==> src/rtl/uart_fifo_pkg.sv <==
// Shared types and constants for the UART receive FIFO.
package uart_fifo_pkg;

    localparam int DEF_DATA_BITS  = 8;
    localparam int DEF_FIFO_DEPTH = 16;

    function automatic int cnt_width(input int depth);
        return $clog2(depth) + 1;
    endfunction

    typedef struct packed {
        logic empty;
        logic full;
        logic almost_full;
        logic overflow;
        logic underflow;
    } fifo_flags_t;

endpackage

==> src/rtl/fifo_ram.sv <==
// Register array with one synchronous write port and one asynchronous read port.
module fifo_ram #(
    parameter int WIDTH = 8,
    parameter int DEPTH = 16
) (
    input  logic                     clk,
    input  logic                     we,
    input  logic [$clog2(DEPTH)-1:0] waddr,
    input  logic [WIDTH-1:0]         wdata,
    input  logic [$clog2(DEPTH)-1:0] raddr,
    output logic [WIDTH-1:0]         rdata
);

    logic [WIDTH-1:0] mem_r [DEPTH];

    // Storage write; contents are intentionally not reset.
    always_ff @(posedge clk) begin
        if (we) begin
            mem_r[waddr] <= wdata;
        end
    end

    assign rdata = mem_r[raddr];

endmodule

==> src/rtl/uart_rx_sync_fifo.sv <==
// Circular-buffer UART Rx FIFO with occupancy, almost-full, sticky errors and FWFT output.
// Optional per-entry error tag when FIFO_ERR_TAG_EN is defined.
module uart_rx_sync_fifo
    import uart_fifo_pkg::*;
#(
    parameter int DATA_BITS  = DEF_DATA_BITS,
    parameter int FIFO_DEPTH = DEF_FIFO_DEPTH,
    parameter int AF_THRESH  = FIFO_DEPTH - 2
) (
    input  logic                        Clk,
    input  logic                        Rst_n,
    input  logic [DATA_BITS-1:0]        Rx_Data,
    input  logic                        Wr_En,
    input  logic                        Rd_En,
    input  logic                        Flush,
    input  logic                        Clr_Err,
    input  logic                        BIST_Mode,
    output logic [DATA_BITS-1:0]        Data_Out,
    output logic                        FIFO_Empty,
    output logic                        FIFO_Full,
    output logic                        Almost_Full,
    output logic                        FIFO_Overflow,
    output logic                        FIFO_Underflow,
    output logic [$clog2(FIFO_DEPTH):0] Count
`ifdef FIFO_ERR_TAG_EN
    ,
    input  logic                        Rx_Err,
    output logic                        Err_Out
`endif
);

    localparam int ADDR_W = $clog2(FIFO_DEPTH);
    localparam int CNT_W  = cnt_width(FIFO_DEPTH);
`ifdef FIFO_ERR_TAG_EN
    localparam int MEM_W  = DATA_BITS + 1;
`else
    localparam int MEM_W  = DATA_BITS;
`endif
    localparam logic [CNT_W-1:0] DEPTH_C = CNT_W'(FIFO_DEPTH);
    localparam logic [CNT_W-1:0] AF_C    = CNT_W'(AF_THRESH);

    logic [ADDR_W-1:0] wptr_r;
    logic [ADDR_W-1:0] rptr_r;
    logic [CNT_W-1:0]  count_r;
    logic              ovf_r;
    logic              udf_r;

    logic              rd_acc_s;
    logic              wr_acc_s;
    logic              ovf_set_s;
    logic              udf_set_s;
    logic              ram_we_s;
    logic [MEM_W-1:0]  ram_wdata_s;
    logic [MEM_W-1:0]  ram_rdata_s;
    fifo_flags_t       flags_s;

    assign flags_s.empty       = (count_r == {CNT_W{1'b0}});
    assign flags_s.full        = (count_r == DEPTH_C);
    assign flags_s.almost_full = (count_r >= AF_C);
    assign flags_s.overflow    = ovf_r;
    assign flags_s.underflow   = udf_r;

    // A full FIFO still takes a write when the head is popped in the same cycle.
    assign rd_acc_s  = Rd_En & ~flags_s.empty;
    assign wr_acc_s  = Wr_En & ~BIST_Mode & (~flags_s.full | rd_acc_s);
    assign ovf_set_s = Wr_En & ~BIST_Mode & flags_s.full & ~rd_acc_s;
    assign udf_set_s = Rd_En & flags_s.empty;
    assign ram_we_s  = wr_acc_s & ~Flush & Rst_n;

`ifdef FIFO_ERR_TAG_EN
    assign ram_wdata_s = {Rx_Err, Rx_Data};
`else
    assign ram_wdata_s = Rx_Data;
`endif

    fifo_ram #(
        .WIDTH (MEM_W),
        .DEPTH (FIFO_DEPTH)
    ) u_ram (
        .clk   (Clk),
        .we    (ram_we_s),
        .waddr (wptr_r),
        .wdata (ram_wdata_s),
        .raddr (rptr_r),
        .rdata (ram_rdata_s)
    );

    // Pointer, occupancy and sticky error state.
    always_ff @(posedge Clk) begin
        if (!Rst_n) begin
            wptr_r  <= {ADDR_W{1'b0}};
            rptr_r  <= {ADDR_W{1'b0}};
            count_r <= {CNT_W{1'b0}};
            ovf_r   <= 1'b0;
            udf_r   <= 1'b0;
        end else if (Flush) begin
            wptr_r  <= {ADDR_W{1'b0}};
            rptr_r  <= {ADDR_W{1'b0}};
            count_r <= {CNT_W{1'b0}};
        end else begin
            if (wr_acc_s) begin
                wptr_r <= wptr_r + ADDR_W'(1);
            end
            if (rd_acc_s) begin
                rptr_r <= rptr_r + ADDR_W'(1);
            end
            count_r <= count_r + CNT_W'(wr_acc_s) - CNT_W'(rd_acc_s);
            ovf_r   <= ovf_set_s | (ovf_r & ~Clr_Err);
            udf_r   <= udf_set_s | (udf_r & ~Clr_Err);
        end
    end

    // First-word-fall-through head, blanked while empty.
    always_comb begin
        Data_Out = {DATA_BITS{1'b0}};
`ifdef FIFO_ERR_TAG_EN
        Err_Out  = 1'b0;
`endif
        if (!flags_s.empty) begin
            Data_Out = ram_rdata_s[DATA_BITS-1:0];
`ifdef FIFO_ERR_TAG_EN
            Err_Out  = ram_rdata_s[DATA_BITS];
`endif
        end else begin
            Data_Out = {DATA_BITS{1'b0}};
        end
    end

    assign FIFO_Empty     = flags_s.empty;
    assign FIFO_Full      = flags_s.full;
    assign Almost_Full    = flags_s.almost_full;
    assign FIFO_Overflow  = flags_s.overflow;
    assign FIFO_Underflow = flags_s.underflow;
    assign Count          = count_r;

endmodule

==> config.mk <==
export PLATFORM = ihp-sg13g2
export DESIGN_NAME = uart_rx_sync_fifo
export DESIGN_NICKNAME = d
export VERILOG_FILES = /design/src/rtl/uart_fifo_pkg.sv /design/src/rtl/fifo_ram.sv /design/src/rtl/uart_rx_sync_fifo.sv
export SDC_FILE = /design/constraint.sdc
export NUM_CORES = 1
export LEC_CHECK = 0
export BUFFER_PORTS_ARGS = -buffer_cell sg13g2_buf_2
export CAP_MARGIN = 20
export CORE_MARGIN = 20
export CORE_UTILIZATION = 42
export CTS_BUF_LIST = sg13g2_buf_8
export CTS_CLUSTER_SIZE = 7
export DETAILED_ROUTE_END_ITERATION = 7
export GPL_TIMING_DRIVEN = 0
export PLACE_DENSITY = 0.74
export SLEW_MARGIN = 20
export SYNTH_ARGS = -nofsm -noshare
export SYNTH_HDL_FRONTEND = slang
export SYNTH_SLANG_ARGS = --single-unit
==> constraint.sdc <==
create_clock -name Clk -period 1.3 [get_ports Clk]
set_clock_uncertainty 0.05 [all_clocks]
set_input_delay 0.195 -clock Clk [delete_from_list [all_inputs] [get_ports Clk]]
set_output_delay 0.195 -clock Clk [all_outputs]
set_load 0.005 [all_outputs]
# Word-level counts from Yosys, hierarchy flattened
# Memory sizes are Yosys's and may differ from the RTL's. A register that Yosys moved wholly into a read port is not among the register bits.
# Cells that the tools add are included.
# word_totals
reg_bits,15
ram_bits,128
output_inout_bits,18
word_cells,39
mem_count,1
# op_classes
n_addsub,4
n_lt_le_gt_ge,1
n_eq_ne,1
muxes,5
n_bitwise,20
reduce_logical,2
# mem_list
memory,depth,word_bits,rd,rd_clocked_by_memory_dff,wr,line_no,text
u_ram.mem_r,16,8,1,1,1,fifo_ram.sv:14,logic [WIDTH-1:0] mem_r [DEPTH];
# ops
cell,count
$and 1x1->1,10
$add 4x1->4 const B,2
$mux 4,2
$mux 8,1
$not 1->1,7
$add 5x1->5,1
$eq 5x5->1 const B,1
$ge 5x4->1 const B,1
$logic_not 5->1,1
$sub 5x1->5,1
$or 1x1->1,3
$mux 1,2
$reduce_or 2->1,1

# Longest topological paths before layout
# Gate-level depths: netlist (run 1).
# depth
ltp_word,9
depth_mapped,7
ltp_nobuf,5

# Hierarchy
# From an unflattened synthesis (run 1), not the netlist that was laid out.
# unflattened
cells_unflattened,500
hier_area_um2,12692.9
# modules_own_cells
module,n_inst,cells_each,area_per_inst_um2,seq_area_each_um2
fifo_ram,1,386,10927.5,6270.6
uart_rx_sync_fifo,1,114,1765.3,734.8

# Worst setup path before layout (run 1)
# OpenSTA, ideal clock, no wires.
# synth_path
kind,reg-to-output
startpoint,reg with a tool-made name
endpoint,out Data_Out[0]
arrival_time_ps,1064
required_ps,1055
setup_slack_ps,-9
path_stages_with_launch,7
cell_sequence,dfrbpq_1 > buf_2 > buf_2 > buf_2 > mux4_1 > o21ai_1 > a21oi_1
# synth_lines
item,line_no,text
to (decl),uart_rx_sync_fifo.sv:18,"output logic [DATA_BITS-1:0] Data_Out,"

==> results of run 1 <==
power breakdown:
group          internal (mW)  switching, mW  total (mW)
clock network           2.78           1.44        4.23
registers               6.27         0.0368        6.30
logic                  0.276          0.239       0.515
synthesized netlist by cell type, drive strengths merged:
cell type  instances
nand2b            12
or4                2
o21ai             21
or3                1
nor2b              6
inv                9
mux4              32
a221oi             1
nor2              18
nor3               5
nand4              1
and3               4
a21oi             15
a22oi              5
tiehi              1
buf               57
dfrbpq           147
xnor2              3
nand3             19
and4               1
and2               6
nor4               5
nand2              6
nand3b             2
mux2             141
metrics by stage:
stage / setup TNS, ns / hold WS (ns) / instances / utilization / setup slack, ns
6_report: -12.83 / 0.116 / 805 / 0.558 / -0.276
5_1_grt: -22.24 / 0.0986 / 805 / 0.558 / -0.361
4_1_cts: -6.38 / 0.0889 / 794 / 0.554 / -0.338
3_5_place_dp: -46.68 / 0.260 / 712 / 0.482 / -1.30
3_3_place_gp: -10.53 / 0.254 / 689 / 0.476 / -0.444
2_1_floorplan: 0 / 0.235 / 666 / - / 0.0183
kinds of logic (layout without fill, tap and decap cells):
group / Yosys count / in the layout / synth area share
mux: 173 / 173 / 0.292
flops: 147 / 147 / 0.557
simple gates: 88 / 88 / 0.0636
buf+inv: 66 / 205 / 0.0520
compound gates: 42 / 42 / 0.0306
xor+xnor: 3 / 3 / 0.00337
other cells: 1 / 147 / 0.000562
repair_timing:
action	4_1_cts	5_1_grt
pin swaps	10	13
setup buffers	22	15
setup endpoints to repair	153	148
cloned	0	0
hold buffers	2	0
resized for setup	98	18
hold endpoints to repair	1	0
how the worst max path moves through the flow:
stage	start	end	slack, ns	cells after the start
CTS	flip-flop	Data_Out[3]	-0.34	10
floorplan	flip-flop	Data_Out[2]	0.02	5
finish	flip-flop	Data_Out[3]	-0.28	9
detailed placement	flip-flop	Data_Out[3]	-1.30	10
global route	flip-flop	Data_Out[6]	-0.36	9
global placement	flip-flop	Data_Out[4]	-0.44	8
tightest hold or removal path, cell delays in order:
cell	delay [ns]
buf_2	0.07
nor2_1	0.05
a22oi_1	0.07
nor2b_1	0.04
state kept, by name (all words and copies together), names as in the netlist, named ones only:
| signal | count |
|---|---|
| u_ram.mem_r | 128 |
| FIFO_Overflow | 1 |
| rptr_r | 4 |
| Count | 5 |
| FIFO_Underflow | 1 |
| wptr_r | 4 |
metal layers:
metal / global-route usage / up-vias / share of wire
Metal1: - / 2463 / -
Metal2: 0.186 / 2117 / 0.55
Metal3: 0.115 / 111 / 0.43
Metal4: 0.00115 / 4 / 0.023
Metal5: 0 / - / 0.00012
cell type report:
| class | instances | area (sq um) |
|---|---|---|
| repair buffers | 83 | 1150 |
| tie cells | 147 | 1070 |
| flip-flops and latches | 147 | 7210 |
| clock buffers | 49 | 1160 |
| multi-input cells | 306 | 5070 |
| inverters | 9 | 61.7 |
| plain buffers | 51 | 855 |
| fillers | 1503 | 13200 |
| clock inverters | 13 | 70.8 |
==> flow_summary_export.csv, run 1 <==
group,metric,value,unit
run_status,status,"complete, but fails checks",
run_status,violations,"max-fanout violations, negative setup slack",
final_layout,final_common_cell,"tiehi",
final_layout,fin_area,16600,sq um
timing,grt_setup_unrepaired,"yes",
floorplanning,core_area,29800,sq um
placement,io_buffers,23,
worst_hold_path,min_to,"FIFO_Underflow$_SDFFE_PN0N_",
critical_path,ff2ff_path_depth,10,
detailed_routing,wl_metal2,13700,um
placement,place.gp.congestion,0.509,
floorplanning,rows,45,
critical_path,critPathArrivalTime,1.33,ns
critical_path,slowest_delay,0.21,ns
placement,placed_cell_area,14400,sq um
timing,slew_violations,0,
clocking,cts.sinks,147,
clocking,htree_num_levels,5,
clocking,root_buffer,"buf_8",
critical_path,slowest_stage,"dfrbpq_2",
detailed_routing,via_count,4695,
detailed_routing,routed_wl,25100,um
placement,dp_hpwl,17600,um
floorplanning,dieArea,46400,sq um
global_routing,grt_pass1_wl,37700,um
worst_hold_path,holdCritStartpoint,"Flush",
critical_path,r2r_start,"Count[0]$_SDFF_PP0_",
final_layout,nets,809,
logic_synthesis,yosysUniqueCellTypes,30,
logic_synthesis,seq_area_frac_synth,0.557,
pwr,power_density,664,nW/um^2
logic_synthesis,yosysTopAreaCell,"dfrbpq_1",
job,drv_cap,0,
detailed_routing,dr.pass1.iters,4,
floorplanning,die_h,215,um
logic_synthesis,synth_seq_cells,147,
final_layout,antennaDiodeCount,0,
detailed_routing,dr_wl_metal4,576,um
global_routing,grt_use_total,0.0734,
detailed_routing,drc,0,
global_routing,grt_pass1_vias,5064,
critical_path,ff2ff_setup_slack,-0.13,ns
timing,period_minus_slack,1.58,ns
detailed_routing,wl_metal3,10800,um
clocking,cts_tree,"built",
detailed_routing,viasPerCell,5.83,
final_layout,mostFrequentLayoutCells,"tiehi, dfrbpq_1, mux2_1",
pwr,p_leak,951,nW
critical_path,path_buf_inv,6,
timing,finalHoldViolCount,0,
critical_path,path_class,"reg -> out",
final_layout,area_growth,28.8,%
detailed_routing,drt-wirelength-per-cell,31.1,um
critical_path,rr_endpoint,"u_ram.mem_r[15][7]$_DFFE_PP_",
clocking,clkTransAtPathRegs,0.03,ns
timing,setup-violations-final,137,
clocking,cts_buffers,49,
critical_path,cp.required,1.05,ns
logic_synthesis,netlist_instances,520,
detailed_routing,drt_first_iter_violations,205,
critical_path,crit_path_start_kind,"flip-flop",
final_layout,drive_gt1_frac,0.179,
logic_synthesis,syn_area_per_cell,24.8,sq um
floorplanning,taps,0,
critical_path,crit_chain,"buf_16 -> buf_16 -> buf_16 -> buf_16 -> buf_16 -> mux4_1 -> o21ai_1 -> a21oi_2 -> buf_2",
timing,drv_fanout,1,
critical_path,critPathMostFrequentCell,"buf_16",
logic_synthesis,ys_top_cells_by_area,"dfrbpq_1, mux2_1, mux4_1",
pwr,power,11.0,mW
floorplanning,start_util,0.433,
floorplanning,die_w,215,um
logic_synthesis,synth_area,12900,sq um
worst_hold_path,hold_depth,4,
clocking,clk_latency,0.30,ns
critical_path,cp-end-kind,"primary output",
pwr,irDropWorstVdd,14800,uV
floorplanning,io_pins,33,
logic_synthesis,synth_top_area_frac,0.557,
timing,fin_crit_sh,1.21,
worst_hold_path,hold_path.class,"in -> reg",
timing,slew_headroom,0.882,
global_routing,antenna_found_initial,0,
timing,tightest_slew,0.296,ns
critical_path,worst-path-max-fanout,8,
global_routing,globalRouteOverflowTotal,0,
timing,fmax,634,MHz
logic_synthesis,yosysWarnings,1,
global_routing,grt_max_degree,17,
detailed_routing,ant_nets,0,
clocking,cts_buffer_depth,3,
critical_path,crit_family,"buffers and inverters",
timing,setup_ws,-0.276,ns
(Power assumes the default switching activity.)
==> run 2, diff against run 1 <==
- SYNTH_HIERARCHICAL: default -> 1
- TNS_END_PERCENT: default -> 1
==> flow_summary_export.csv, run 2 <==
group,metric,value,unit
critical_path,path_buf_inv,4,
critical_path,cp.required,1.05,ns
worst_hold_path,min_to,"FIFO_Underflow$_SDFFE_PN0N_",
floorplanning,core_area,29500,sq um
critical_path,r2r_start,"Count[4]$_SDFF_PP0_",
logic_synthesis,yosysMostFrequentCell,"dfrbpq_1",
detailed_routing,drt_first_iter_violations,167,
detailed_routing,routed_wl,23600,um
logic_synthesis,synth_comb_area_leader,"multiplexers",
logic_synthesis,synthSimpleGateAreaFrac,0.0762,
placement,dp_cells,685,
final_layout,antennaDiodeCount,0,
final_layout,mostFrequentLayoutCells,"tiehi, dfrbpq_1, mux2_1",
final_layout,nets,771,
clocking,cts.sinks,143,
logic_synthesis,synth_common_cells,"dfrbpq_1, mux2_1, mux4_1, buf_1, nor2_1",
critical_path,rr_endpoint,"u_ram/mem_r[10][4]$_DFFE_PP_",
logic_synthesis,netlist_instances,500,
logic_synthesis,synthMuxAreaShare,0.286,
timing,setup_tns,-18.52,ns
floorplanning,rows,45,
timing,finalHoldViolCount,0,
detailed_routing,drc,0,
logic_synthesis,yosysUniqueCellTypes,33,
critical_path,worst-path-max-fanout,8,
critical_path,crit_chain,"buf_8 -> buf_16 -> buf_16 -> mux4_1 -> a22oi_1 -> nand2_1 -> nor2b_2 -> buf_2",
timing,setup-violations-final,138,
final_layout,area_growth,26.9,%
timing,setup_ws,-0.322,ns
timing,fmax,617,MHz
final_layout,drive_gt1_frac,0.205,
logic_synthesis,seq_area_frac_synth,0.552,
global_routing,grt_pass1_wl,35400,um
final_layout,regMostFlops,"u_ram/mem_r",
floorplanning,taps,0,
critical_path,slowest_delay,0.22,ns
logic_synthesis,synth_area,12700,sq um
critical_path,path_class,"reg -> out",
timing,slew_violations,0,
detailed_routing,viasPerCell,5.86,
timing,slew_headroom,0.887,
detailed_routing,via_count,4508,
placement,place.gp.congestion,0.501,
pwr,power_density,670,nW/um^2
pwr,irDropWorstVdd,4700,uV
logic_synthesis,synth_top_area_frac,0.552,
critical_path,slowest_stage,"mux4_1",
global_routing,antenna_found_initial,0,
timing,period_minus_slack,1.62,ns
critical_path,critPathMostFrequentCell,"buf_16",
logic_synthesis,synth_top_flop_cell,"dfrbpq_1",
clocking,cts_tree,"built",
detailed_routing,ant_nets,0,
final_layout,nFillCells,1490,
global_routing,grt_use_total,0.0696,
logic_synthesis,ys_top_cells_by_area,"dfrbpq_1, mux2_1, mux4_1",
global_routing,grt_pass1_vias,4919,
critical_path,crit_path_start_kind,"flip-flop",
logic_synthesis,synth_seq_cells,143,
clocking,clk_latency,0.30,ns
detailed_routing,dr.pass1.iters,4,
job,drv_cap,0,
timing,drv_fanout,1,
worst_hold_path,hold_depth,2,
pwr,p_leak,962,nW
critical_path,cp-end-kind,"primary output",
logic_synthesis,synth_xor_xnor_area_share,0.00343,
floorplanning,io_pins,33,
final_layout,largest_reg_flops,128,
floorplanning,dieArea,45700,sq um
floorplanning,die_w,214,um
worst_hold_path,holdCritStartpoint,"Rst_n",
final_layout,final_common_cell,"tiehi",
timing,fin_crit_sh,1.25,
logic_synthesis,yosysTopAreaCell,"dfrbpq_1",
worst_hold_path,hold_path.class,"in -> reg",
floorplanning,die_h,214,um
run_status,status,"complete, but fails checks",
placement,io_buffers,24,
placement,dp_hpwl,16600,um
clocking,root_buffer,"buf_8",
critical_path,critPathArrivalTime,1.38,ns
floorplanning,start_util,0.431,
run_status,violations,"max-fanout violations, negative setup slack",
clocking,cts_buffers,49,
clocking,clkTransAtPathRegs,0.02,ns
timing,tightest_slew,0.283,ns
critical_path,ff2ff_path_depth,9,
critical_path,crit_family,"buffers and inverters",
critical_path,ff2ff_setup_slack,-0.22,ns
timing,grt_setup_unrepaired,"yes",
clocking,htree_num_levels,5,
logic_synthesis,syn_area_per_cell,25.4,sq um
logic_synthesis,synth_compound_area_frac,0.0258,
global_routing,globalRouteOverflowTotal,0,
global_routing,grt_max_degree,17,
clocking,cts_buffer_depth,3,
detailed_routing,drt-wirelength-per-cell,30.7,um
logic_synthesis,yosysWarnings,4,
final_layout,layout.cells.non_filler,769,
run 2: cell types whose count changed after synthesis, moves of 9 or more:
cell,delta
nor2b_1,+12
buf_1,-10
a22oi_1,+13
o21ai_1,-14
mux2_1,-18
nand3_1,-15
a21oi_1,-9
mux2_2,+9
run 2: cell type report:
type                       instances  area [sq um]  area share
buffer                            51           893      0.0554
clock buffer                      49          1160      0.0717
clock inverter                    15          81.6     0.00507
inverter                           4          21.8     0.00135
multi-input combinational        300          5050       0.313
sequential                       143          7010       0.435
tie                              143          1040      0.0644
timing repair buffer              64           860      0.0534
run 2: what timing repair did:
| item | 4_1_cts | 5_1_grt |
|---|---|---|
| gates cloned | 0 | 0 |
| hold buffers | 0 | 0 |
| pin swaps | 13 | 6 |
| gates resized for setup | 68 | 14 |
| setup buffers | 15 | 5 |
| endpoints found under the setup margin | 140 | 139 |
run 2: how the worst max path moves through the flow:
stage,slack [ns],cells after the start,startpoint,end
floorplan,-0.04,8,Count[4]$_SDFF_PP0_,u_ram/mem_r[10][0]$_DFFE_PP_
detailed placement,-0.56,8,rptr_r[2]$_SDFFE_PP0P_,Data_Out[1]
finish,-0.32,8,rptr_r[0]$_SDFFE_PP0P_,Data_Out[2]
CTS,-0.34,8,rptr_r[0]$_SDFFE_PP0P_,Data_Out[2]
global placement,-0.30,8,BIST_Mode,u_ram/mem_r[0][3]$_DFFE_PP_
global route,-0.41,8,rptr_r[2]$_SDFFE_PP0P_,Data_Out[1]
run 2: through the flow:
stage / total power [mW] / utilization / instance area [sq um] / hold slack [ns] / setup slack (ns)
2_1_floorplan: 6.45 / - / 13700 / 0.235 / -0.0374
3_3_place_gp: 6.54 / 0.473 / 13900 / 0.258 / -0.298
3_5_place_dp: 6.56 / 0.478 / 14100 / 0.259 / -0.563
4_1_cts: 10.8 / 0.541 / 15900 / 0.0170 / -0.345
5_1_grt: 11.1 / 0.547 / 16100 / 0.0106 / -0.408
6_report: 10.8 / 0.547 / 16100 / 0.0317 / -0.322
run 2: logic make-up after synthesis:
group,count (synthesis)
compound gates,32
mux,164
flops,143
xor+xnor,3
simple gates,101
buf+inv,55
other cells,2
run 2: layer usage:
| layer | vias up | routed length [um] | GRT usage |
|---|---|---|---|
| Metal2 | 2099 | 13200 | 0.170 |
| Metal3 | 51 | 10100 | 0.114 |
| Metal4 | 2 | 233 | 0.000781 |
| Metal5 | - | 8 | 0 |
| Metal1 | 2356 | - | - |
run 2: power by group:
group          switching, mW  total, mW  internal (mW)
Clock                   1.45       4.24           2.79
Sequential            0.0403       6.13           6.09
Combinational          0.203      0.420          0.217
Total                   1.70       10.8           9.10
==> run 3, diff against run 2 <==
- PLACE_DENSITY: 0.74 -> 0.72
- SYNTH_HIERARCHICAL: 1 -> default
==> flow_summary_export.csv, run 3 (same netlist as run 1, synthesis figures left out) <==
group,metric,value,unit
run_status,status,"complete, but fails checks",
run_status,violations,"max-fanout violations, negative setup slack",
timing,period_minus_slack,1.60,ns
worst_hold_path,holdCritStartpoint,"Flush",
pwr,p_leak,969,nW
timing,slew_violations,0,
final_layout,antennaDiodeCount,0,
clocking,htree_num_levels,5,
timing,setup-violations-final,100,
placement,dp_hpwl,17700,um
critical_path,crit_chain,"buf_8 -> buf_16 -> buf_16 -> buf_16 -> buf_16 -> buf_16 -> mux4_1 -> o21ai_1 -> a21oi_1 -> buf_2",
final_layout,largest_reg_flops,128,
final_layout,drive_gt1_frac,0.169,
floorplanning,die_w,215,um
worst_hold_path,min_to,"FIFO_Overflow$_SDFFE_PN0N_",
timing,slew_headroom,0.886,
critical_path,cp-end-kind,"primary output",
pwr,power_density,674,nW/um^2
clocking,clk_latency,0.30,ns
timing,tightest_slew,0.285,ns
critical_path,ff2ff_setup_slack,-0.19,ns
timing,setup_ws,-0.300,ns
critical_path,crit_path_start_kind,"flip-flop",
pwr,irDropWorstVdd,41400,uV
detailed_routing,drt-wirelength-per-cell,31.9,um
timing,setup_tns,-14.80,ns
detailed_routing,drt_first_iter_violations,295,
timing,grt_setup_unrepaired,"yes",
global_routing,grt_use_total,0.0741,
final_layout,nets,791,
critical_path,critPathMostFrequentCell,"buf_16",
final_layout,multi_input_area,5050,sq um
final_layout,nFillCells,1496,
critical_path,cp.required,1.05,ns
floorplanning,taps,0,
worst_hold_path,hold_depth,4,
floorplanning,start_util,0.433,
job,drv_cap,0,
clocking,cts_buffer_depth,3,
detailed_routing,dr.pass1.iters,4,
floorplanning,die_h,215,um
final_layout,regMostFlops,"u_ram.mem_r",
critical_path,path_buf_inv,7,
critical_path,slowest_delay,0.18,ns
floorplanning,core_area,29800,sq um
clocking,cts.sinks,147,
pwr,power,11.0,mW
clocking,cts_tree,"built",
final_layout,layout.area.seq,7210,sq um
placement,post-place-ws,-1.22,ns
floorplanning,io_pins,33,
final_layout,mostFrequentLayoutCells,"tiehi, dfrbpq_1, mux2_1",
timing,fin_crit_sh,1.23,
critical_path,ff2ff_path_depth,10,
timing,fmax,625,MHz
worst_hold_path,hold_path.class,"in -> reg",
critical_path,critPathArrivalTime,1.35,ns
final_layout,layout.cells.non_filler,787,
detailed_routing,viasPerCell,5.91,
critical_path,crit_family,"buffers and inverters",
placement,io_buffers,23,
floorplanning,rows,45,
final_layout,area_growth,26.7,%
final_layout,utilization,0.549,
global_routing,antenna_found_initial,0,
placement,dp_cells,712,
detailed_routing,via_count,4654,
critical_path,path_class,"reg -> out",
critical_path,r2r_start,"Count[1]$_SDFF_PP0_",
placement,place.gp.congestion,0.507,
critical_path,slowest_stage,"dfrbpq_1",
detailed_routing,routed_wl,25100,um
floorplanning,dieArea,46400,sq um
global_routing,globalRouteOverflowTotal,0,
global_routing,grt_pass1_vias,5106,
final_layout,final_common_cell,"tiehi",
critical_path,worst-path-max-fanout,8,
clocking,clkTransAtPathRegs,0.03,ns
detailed_routing,ant_nets,0,
timing,drv_fanout,1,
global_routing,grt_pass1_wl,37900,um
global_routing,grt_max_degree,17,
critical_path,rr_endpoint,"u_ram.mem_r[2][0]$_DFFE_PP_",
timing,finalHoldViolCount,0,
clocking,cts_buffers,49,
detailed_routing,drc,0,
clocking,root_buffer,"buf_8",
==> run 3: cell count changes in the layout (fill, tap and decap cells not counted), sizes merged, moves of 4 or more <==
cell / previous run / this run
nand3: 4 / 19
o21ai: 7 / 21
a22oi: 18 / 5
nor2b: 18 / 6
a21oi: 6 / 15
mux2: 132 / 141
nand2: 11 / 6
dfrbpq: 143 / 147
nor3: 9 / 5
or3: 5 / 1
tiehi: 143 / 147
==> run 3: per-stage QoR <==
stage          cell area [sq um]  hold slack, ns
2_1_floorplan              14000           0.235
3_5_place_dp               14400           0.260
4_1_cts                    16300         0.00149
6_report                   16400           0.113
5_1_grt                    16400           0.104
3_3_place_gp               14200           0.252
==> run 3: what timing repair did <==
| action | 4_1_cts | 5_1_grt |
|---|---|---|
| endpoints found under the hold margin | 0 | 2 |
| cloned | 0 | 0 |
| endpoints found under the setup margin | 150 | 142 |
| resized for setup | 83 | 7 |
| hold buffers | 0 | 1 |
| pin swaps | 4 | 6 |
| setup buffers | 13 | 0 |
==> run 3: how the worst max path moves through the flow <==
stage	cells past startpoint	endpoint	slack (ns)
2_1_floorplan	5	Data_Out[2]	0.02
6_report	10	Data_Out[4]	-0.30
3_5_place_dp	10	Data_Out[3]	-1.22
4_1_cts	10	Data_Out[4]	-0.32
3_3_place_gp	6	Data_Out[2]	-0.41
5_1_grt	10	Data_Out[3]	-0.39
==> run 3: final cells by class <==
cell class	count	area share
Clock buffer	49	0.0706
Multi-Input combinational cell	306	0.309
Buffer	56	0.0555
Inverter	9	0.00299
Timing Repair Buffer	60	0.0524
Tie cell	147	0.0652
Clock inverter	13	0.00432
Sequential cell	147	0.440
==> run 3: power breakdown <==
| part | switching, mW | total (mW) | internal (mW) |
|---|---|---|---|
| sequential | 0.0366 | 6.30 | 6.26 |
| combinational | 0.230 | 0.477 | 0.247 |
| clock | 1.46 | 4.25 | 2.78 |
| total | 1.73 | 11.0 | 9.30 |
==> run 3: per-layer routing <==
metal,part of all wire,global-route usage,wire length (um),vias up
Metal5,0,0,0,-
Metal1,-,-,-,2414
Metal2,0.54,0.180,13500,2143
Metal3,0.43,0.120,10900,97
Metal4,0.029,0.00240,722,0
==> run 3: worst min-delay path: stages <==
cell and delay [ns]:
buf_2 0.08, nor2_1 0.05, a22oi_1 0.07, nor2b_1 0.04
